`config.mk`:
```
export PLATFORM = ihp-sg13g2
export DESIGN_NAME = proc_control
export DESIGN_NICKNAME = d
export VERILOG_FILES = /design/src/rtl/proc_pkg.sv /design/src/rtl/upcount.sv /design/src/rtl/proc_control.sv
export SDC_FILE = /design/constraint.sdc
export NUM_CORES = 1
export LEC_CHECK = 0
export BUFFER_PORTS_ARGS = -buffer_cell sg13g2_buf_2
export CORE_AREA = 30 30 93 96
export CTS_BUF_LIST = sg13g2_buf_16
export CTS_CLUSTER_DIAMETER = 80
export DETAILED_ROUTE_END_ITERATION = 12
export DIE_AREA = 0 0 123 126
export GPL_TIMING_DRIVEN = 0
export HOLD_SLACK_MARGIN = 0.03
export PLACE_DENSITY = 0.47
export SYNTH_ARGS = -nofsm -noshare
export SYNTH_HDL_FRONTEND = slang
export SYNTH_SLANG_ARGS = --single-unit
```
`constraint.sdc`:
```
create_clock -name clk -period 1 [get_ports clk]
set_input_delay 0.1 -clock clk [delete_from_list [all_inputs] [get_ports clk]]
set_output_delay 0.1 -clock clk [all_outputs]
set_load 0.05 [all_outputs]
```
`src/rtl/proc_pkg.sv`:
```
// Shared definitions for the multicycle processor control path:
// opcodes, ALU function codes, time steps and IR field positions.
package proc_pkg;

    typedef enum logic [2:0] {
        OP_MV  = 3'b000,
        OP_MVI = 3'b001,
        OP_ADD = 3'b010,
        OP_SUB = 3'b011,
        OP_AND = 3'b100,
        OP_OR  = 3'b101
    } opcode_e;

    typedef enum logic [1:0] {
        ALU_ADD = 2'b00,
        ALU_SUB = 2'b01,
        ALU_AND = 2'b10,
        ALU_OR  = 2'b11
    } alu_op_e;

    typedef enum logic [2:0] {
        T0 = 3'd0,
        T1 = 3'd1,
        T2 = 3'd2,
        T3 = 3'd3
    } step_e;

    localparam int IR_OP_MSB = 8;
    localparam int IR_OP_LSB = 6;
    localparam int IR_RX_MSB = 5;
    localparam int IR_RX_LSB = 3;
    localparam int IR_RY_MSB = 2;
    localparam int IR_RY_LSB = 0;

    function automatic logic is_alu_op(input logic [2:0] op);
        return (op == OP_ADD) || (op == OP_SUB) || (op == OP_AND) || (op == OP_OR);
    endfunction

    function automatic logic [1:0] alu_code(input logic [2:0] op);
        logic [1:0] code;
        case (op)
            OP_ADD:  code = ALU_ADD;
            OP_SUB:  code = ALU_SUB;
            OP_AND:  code = ALU_AND;
            OP_OR:   code = ALU_OR;
            default: code = ALU_ADD;
        endcase
        return code;
    endfunction

    function automatic logic [7:0] onehot8(input logic [2:0] idx);
        return 8'b0000_0001 << idx;
    endfunction

endpackage

```
`src/rtl/upcount.sv`:
```
// 3-bit step counter: synchronous clear, otherwise increments every cycle.
module upcount (
    input  logic       clk,
    input  logic       clr,
    output logic [2:0] q
);

    logic [2:0] count_q;
    logic [2:0] count_d;

    always_comb begin
        count_d = clr ? 3'd0 : count_q + 3'd1;
    end

    always_ff @(posedge clk) begin
        count_q <= count_d;
    end

    assign q = count_q;

endmodule

```
`src/rtl/proc_control.sv`:
```
// Control unit of the multicycle processor: decodes the current step and IR
// into register enables, bus-source selects and the ALU function.
module proc_control
    import proc_pkg::*;
(
    input  logic       clk,
    input  logic       clear,
    input  logic       run,
    input  logic [8:0] ir,
    output logic       ir_in,
    output logic [7:0] r_in,
    output logic [7:0] r_out,
    output logic       din_out,
    output logic       g_out,
    output logic       a_in,
    output logic       g_in,
    output logic [1:0] alu_op,
    output logic       done,
    output logic [2:0] step
);

    logic [2:0] op;
    logic [2:0] rx;
    logic [2:0] ry;
    logic [7:0] rx_hot;
    logic [7:0] ry_hot;
    logic [2:0] step_cnt;
    logic       step_clr;

    assign op     = ir[IR_OP_MSB:IR_OP_LSB];
    assign rx     = ir[IR_RX_MSB:IR_RX_LSB];
    assign ry     = ir[IR_RY_MSB:IR_RY_LSB];
    assign rx_hot = onehot8(rx);
    assign ry_hot = onehot8(ry);

    // Counter returns to T0 after the last step, and idles in T0 until run.
    assign step_clr = clear | done | ((step_cnt == T0) & ~run);

    upcount u_step (
        .clk (clk),
        .clr (step_clr),
        .q   (step_cnt)
    );

    assign step = clear ? 3'd0 : step_cnt;

    // Out-of-range steps and non-ALU opcodes past T1 decode as done so the
    // counter always recovers to T0.
    always_comb begin
        ir_in   = 1'b0;
        r_in    = 8'h00;
        r_out   = 8'h00;
        din_out = 1'b0;
        g_out   = 1'b0;
        a_in    = 1'b0;
        g_in    = 1'b0;
        alu_op  = ALU_ADD;
        done    = 1'b0;
        if (!clear) begin
            case (step_cnt)
                T0: begin
                    ir_in = run;
                end
                T1: begin
                    done = 1'b1;
                    if (op == OP_MV) begin
                        r_out = ry_hot;
                        r_in  = rx_hot;
                    end else if (op == OP_MVI) begin
                        din_out = 1'b1;
                        r_in    = rx_hot;
                    end else if (is_alu_op(op)) begin
                        r_out = rx_hot;
                        a_in  = 1'b1;
                        done  = 1'b0;
                    end
                end
                T2: begin
                    if (is_alu_op(op)) begin
                        r_out  = ry_hot;
                        g_in   = 1'b1;
                        alu_op = alu_code(op);
                    end else begin
                        done = 1'b1;
                    end
                end
                T3: begin
                    done = 1'b1;
                    if (is_alu_op(op)) begin
                        g_out = 1'b1;
                        r_in  = rx_hot;
                    end
                end
                default: begin
                    done = 1'b1;
                end
            endcase
        end
    end

endmodule
```
==> results of run 1 <==
[cell families after synthesis]
kind of cell,synth area share
buf+inv,0.0699
flops,0.177
simple gates,0.539
compound gates,0.179
xor+xnor,0.0175
other cells,0.0175
[cell type report]
cell class / instances / area, um^2
clock buffers: 3 / 136
clock inverters: 1 / 5.44
fillers: 254 / 2070
inverters: 8 / 43.5
multi-input cells: 66 / 720
flip-flops and latches: 3 / 151
tie cells: 4 / 29.0
repair buffers: 64 / 855
[cell usage in the layout, fill, tap and decap left out, drive strengths merged, types with 2 or more instances in the layout]
master and instances:
a21oi 3, buf 67, dfrbpq 3, inv 9, nand2 9, nand2b 7
nor2 10, nor2b 2, nor3 6, nor4 8, o21ai 12, or2 4
tiehi 3
[report_power, final]
group / switching (mW) / internal [mW]
Combinational: 0.0778 / 0.0599
Sequential: 0.00217 / 0.167
Clock: 0.0819 / 0.438
Total: 0.162 / 0.664
[per-layer routing]
metal,part of all wire,routed length [um],track usage,up-vias
Metal2,0.51,1880,0.0651,337
Metal5,0,0,0,-
Metal4,0,0,0,0
Metal1,-,-,-,406
Metal3,0.49,1810,0.0608,0
[stage by stage]
stage	area [um^2]	util	cells	setup slack, ps	setup TNS (ps)
4_1_cts	1780	0.443	139	-237	-3220
3_5_place_dp	1280	0.319	122	-444	-6150
6_report	1940	0.484	149	-255	-3900
5_1_grt	1940	0.484	149	-323	-5410
3_3_place_gp	1270	0.316	120	-428	-4830
2_1_floorplan	922	-	82	-400	-4800
[critical path: stages, from the launching register on]
cell      delay, ps
dfrbpq_1        170
or2_1           120
buf_8            90
buf_1            80
buf_8            80
nor2_2           40
o21ai_1          70
buf_8           100
nor4_2          150
buf_8           130
[worst paths after layout]
check                                 start           to  slack (ps)  cells after the start
worst max-delay path            u_step.q[2]      r_in[2]        -260                      9
worst min-delay path                    run  u_step.q[0]         200                      3
worst max register to register  u_step.q[2]  u_step.q[1]          70                      7
worst min register to register  u_step.q[1]  u_step.q[1]         340                      2
[what timing repair did]
item,in CTS,in global routing
hold buffers,0,0
endpoints found under the hold margin,0,0
setup buffers,14,11
setup endpoints to repair,22,24
pin swaps,12,11
resized for setup,40,12
==> impl_metrics.toml, run 1 <==
[run_status]
status = "finished with violations"
violations = "negative setup slack"

[drt]
vias = 743
drc = 0
drt_iter0_drc = 44
wl_per_cell_um = 24.8
routed_wl_mm = 3.69
ant_nets = 0
via_per_inst = 4.99
firstDrtPassIters = 4

[timing]
final-setup-viol-count = 21
drv_fanout = 0
rsz0062_at_grt = "true"
min_period_ps = 1260
worst_slew_pin_slew_ps = 216
holdWs_ps = 197
hold_viol_final = 0
finalCritPeriodShare = 1.26
slew_headroom = 0.914
max_freq_mhz = 797
fin_ws_ps = -255
finClkSkew_ps = 0.349
drv_slew = 0

[floorplanning]
core-area_um2 = 4010
dieArea_um2 = 15500
dieHeight_um = 126
die_w_um = 123
rows = 17
initial_utilization = 0.207
nWellTaps = 0
io_pins = 39

[synthesis]
yosysUniqueCellTypes = 22
syn_inst = 80
yosysMostFrequentCell = "o21ai_1"
synth-seq-cells = 3
synth_top_area_frac = 0.177
syn-mean-instance-area_um2 = 10.4
syn-cell-area_um2 = 831
ys_warn_count = 1
synth-seq-area-share = 0.177
synth_ff_type = "dfrbpq_1"
yosys.area.top_type = "dfrbpq_1"
synth_area_leaders = "dfrbpq_1, o21ai_1, nor4_1"
netlist_top_cells_count = "o21ai_1, nand2_1, nor2_1"

[job]
maxCapViolations = 0

[clocking]
tritoncts = "done"
cts_buffers = 3
cts_root_buf = "buf_16"
path_clk_slew_ps = 20
clk_path_buf_depth = 2
insertion_delay_ps = 120
clock_sinks = 3
cts.htree.levels = 1

[global_route]
grt_max_degree = 9
track_usage = 0.0314
grt_pass1_wl_mm = 5.30
grt_overflow = 0
first_global_vias = 786
antenna_found_initial = 0

[pwr]
finalPower_mw = 0.827
powerDensity_nw_per_um2 = 426
p_leak_nw = 149
vdd.ir_drop.worst_mv = 7.62

[final_layout]
areaGrowthSynthToFinish_pct = 133
antenna_cells = 0
drive_gt1_frac = 0.477
nets = 162
largest_reg_flops = 3

[worst_setup_path]
path_class = "reg2out"
endpoint_kind = "primary output"
crit_path_start_kind = "register"
cp.required_ps = 900
critical_path.max_fanout = 7
crit_arrival_ps = 1160

[min_path]
hold_path_class = "in2reg"

[placement]
gp_congestion = 0.548
portBuffers = 38
dpl.hpwl_mm = 2.87
No activity file was read; power rests on OpenSTA's default activity.
==> inputs of run 2 (changes only) <==
--- a/config.mk
+++ b/config.mk
@@ -6,6 +6,8 @@
 export NUM_CORES = 1
 export LEC_CHECK = 0
 export BUFFER_PORTS_ARGS = -buffer_cell sg13g2_buf_2
+export CELL_PAD_IN_SITES_DETAIL_PLACEMENT = 1
+export CELL_PAD_IN_SITES_GLOBAL_PLACEMENT = 1
 export CORE_AREA = 30 30 93 96
 export CTS_BUF_LIST = sg13g2_buf_16
 export CTS_CLUSTER_DIAMETER = 80
@@ -13,7 +15,7 @@
 export DIE_AREA = 0 0 123 126
 export GPL_TIMING_DRIVEN = 0
 export HOLD_SLACK_MARGIN = 0.03
-export PLACE_DENSITY = 0.47
+export PLACE_DENSITY = 0.65
 export SYNTH_ARGS = -nofsm -noshare
 export SYNTH_HDL_FRONTEND = slang
 export SYNTH_SLANG_ARGS = --single-unit
==> run 2 against run 1 <==
The flow still finishes with violations (negative setup slack). Sequential share of layout area is 0.55 points lower. First-iteration DRC count shrank 20%. Flip-flop and latch count did not move. Worst hold slack worse by 7.4 ps. Cell area up 7.7%. Setup slack lost 34 ps. Clock power about the same. Count of clock-buffer cells in the layout is the same. Wire length increased by 20%. Core utilization increased by 3.7 points. Critical endpoint is now r_out[0]. Largest cell class unchanged. Highest routed layer is now Metal4.
==> impl_metrics.toml, run 2 (synthesis gave the netlist of run 1 again) <==
[run_status]
status = "finished with violations"
violations = "negative setup slack"

[timing]
drv_slew = 0
final-setup-viol-count = 24
holdWs_ps = 189
min_period_ps = 1290
tns_ps = -4350
max_freq_mhz = 776
hold_viol_final = 0
finalCritPeriodShare = 1.29
drv_fanout = 0
finClkSkew_ps = 0.724
fin_ws_ps = -289
rsz0062_at_grt = "true"
worst_slew_pin_slew_ps = 233
slew_headroom = 0.907

[worst_setup_path]
crit_top_cell = "o21ai_1"
reg2regPathDepth = 6
crit_path_top_delay_cell = "o21ai_1"
critPathTopFamily = "compound AO/OA/AOI/OAI gates"
cp.required_ps = 900
crit_path_start_kind = "register"
path_depth = 6
path_buf_inv = 2
cp_cell_sequence = "or2_1 -> buf_8 -> nor4_2 -> o21ai_1 -> o21ai_1 -> buf_4"
endpoint_kind = "primary output"
max_stage_delay_ps = 180
path_class = "reg2out"
critical_path.max_fanout = 4
crit_arrival_ps = 1190

[final_layout]
final_cell_mix = "buf_1, buf_2, buf_8"
drive_gt1_frac = 0.516
stdcell_count = 157
nets = 170
areaGrowthSynthToFinish_pct = 151
largest_reg_flops = 3
antenna_cells = 0

[floorplanning]
initial_utilization = 0.207
nWellTaps = 0
core-area_um2 = 4010
rows = 17
die_w_um = 123
dieHeight_um = 126
io_pins = 39
dieArea_um2 = 15500

[drt]
firstDrtPassIters = 4
vias = 811
wl_metal3_mm = 2.01
wl_per_cell_um = 28.3
routed_wl_mm = 4.44
wl_metal2_mm = 2.38
via_per_inst = 5.17
ant_nets = 0
drt_iter0_drc = 35
drc = 0
dr_wl_metal4_um = 42

[clocking]
clock_sinks = 3
cts_hold_buf = 0
path_clk_slew_ps = 20
cts_root_buf = "buf_16"
cts.htree.levels = 1
clk_path_buf_depth = 2
cts_buffers = 3
tritoncts = "done"
insertion_delay_ps = 120

[placement]
dp.cells = 122
gp_congestion = 0.548
portBuffers = 38
dpl.hpwl_mm = 3.01

[job]
maxCapViolations = 0

[pwr]
vdd.ir_drop.worst_mv = 7.04
finalPower_mw = 0.846
powerDensity_nw_per_um2 = 405
p_leak_nw = 127

[global_route]
first_global_vias = 859
grt_pass1_wl_mm = 6.14
grt_max_degree = 9
grt_overflow = 0
track_usage = 0.0366
antenna_found_initial = 0

[min_path]
hold_path_class = "in2reg"
hold_depth = 3
-- run 2: cell types whose count changed in the layout (fill, tap and decap cells not counted), sizes merged --
cell and delta:
buf +8
-- run 2: metal layers --
metal,track usage,part of all wire,up-vias
Metal1,-,-,422
Metal2,0.0849,0.54,379
Metal3,0.0639,0.45,10
Metal4,0,0.0095,0
Metal5,0,0,-
-- run 2: per-stage QoR --
step | setup WS, ps | area, um^2 | util
detailed placement | -481 | 1280 | 0.319
global route | -368 | 2090 | 0.521
floorplan | -400 | 922 | -
global placement | -433 | 1270 | 0.316
finish | -289 | 2090 | 0.521
CTS | -272 | 1840 | 0.459
-- run 2: what timing repair did --
action | in CTS | in global routing
gates resized for setup | 41 | 22
gates cloned | 0 | 0
setup buffers | 23 | 13
endpoints found under the setup margin | 23 | 24
pin swaps | 14 | 12
-- run 2: worst register-to-register path, stage delays in order, from the launching register on --
cell and delay, ps:
dfrbpq_1 170, or2_1 130, buf_8 90, buf_8 70, buf_2 70, or2_2 130, a21oi_1 70
-- run 2: final cells by class --
| cell class | instances | area, um^2 |
|---|---|---|
| Fill cell | 291 | 1920 |
| Timing Repair Buffer | 72 | 973 |
| Multi-Input combinational cell | 66 | 748 |
| Sequential cell | 3 | 151 |
| Clock buffer | 3 | 136 |
| Inverter | 8 | 47.2 |
| Tie cell | 4 | 29.0 |
| Clock inverter | 1 | 5.44 |
-- run 2: power breakdown --
group	switching [mW]	total, mW	internal [mW]
clock network	0.0830	0.521	0.438
registers	0.00155	0.169	0.167
logic	0.0860	0.156	0.0705
total	0.171	0.846	0.675
-- run 2: final timing paths --
| path | startpoint | endpoint | slack, ps |
|---|---|---|---|
| max | u_step.q[2] | r_out[0] | -290 |
| min | run | u_step.q[0] | 190 |
| max reg2reg | u_step.q[2] | u_step.q[1] | 140 |
| min reg2reg | u_step.q[0] | u_step.q[0] | 400 |
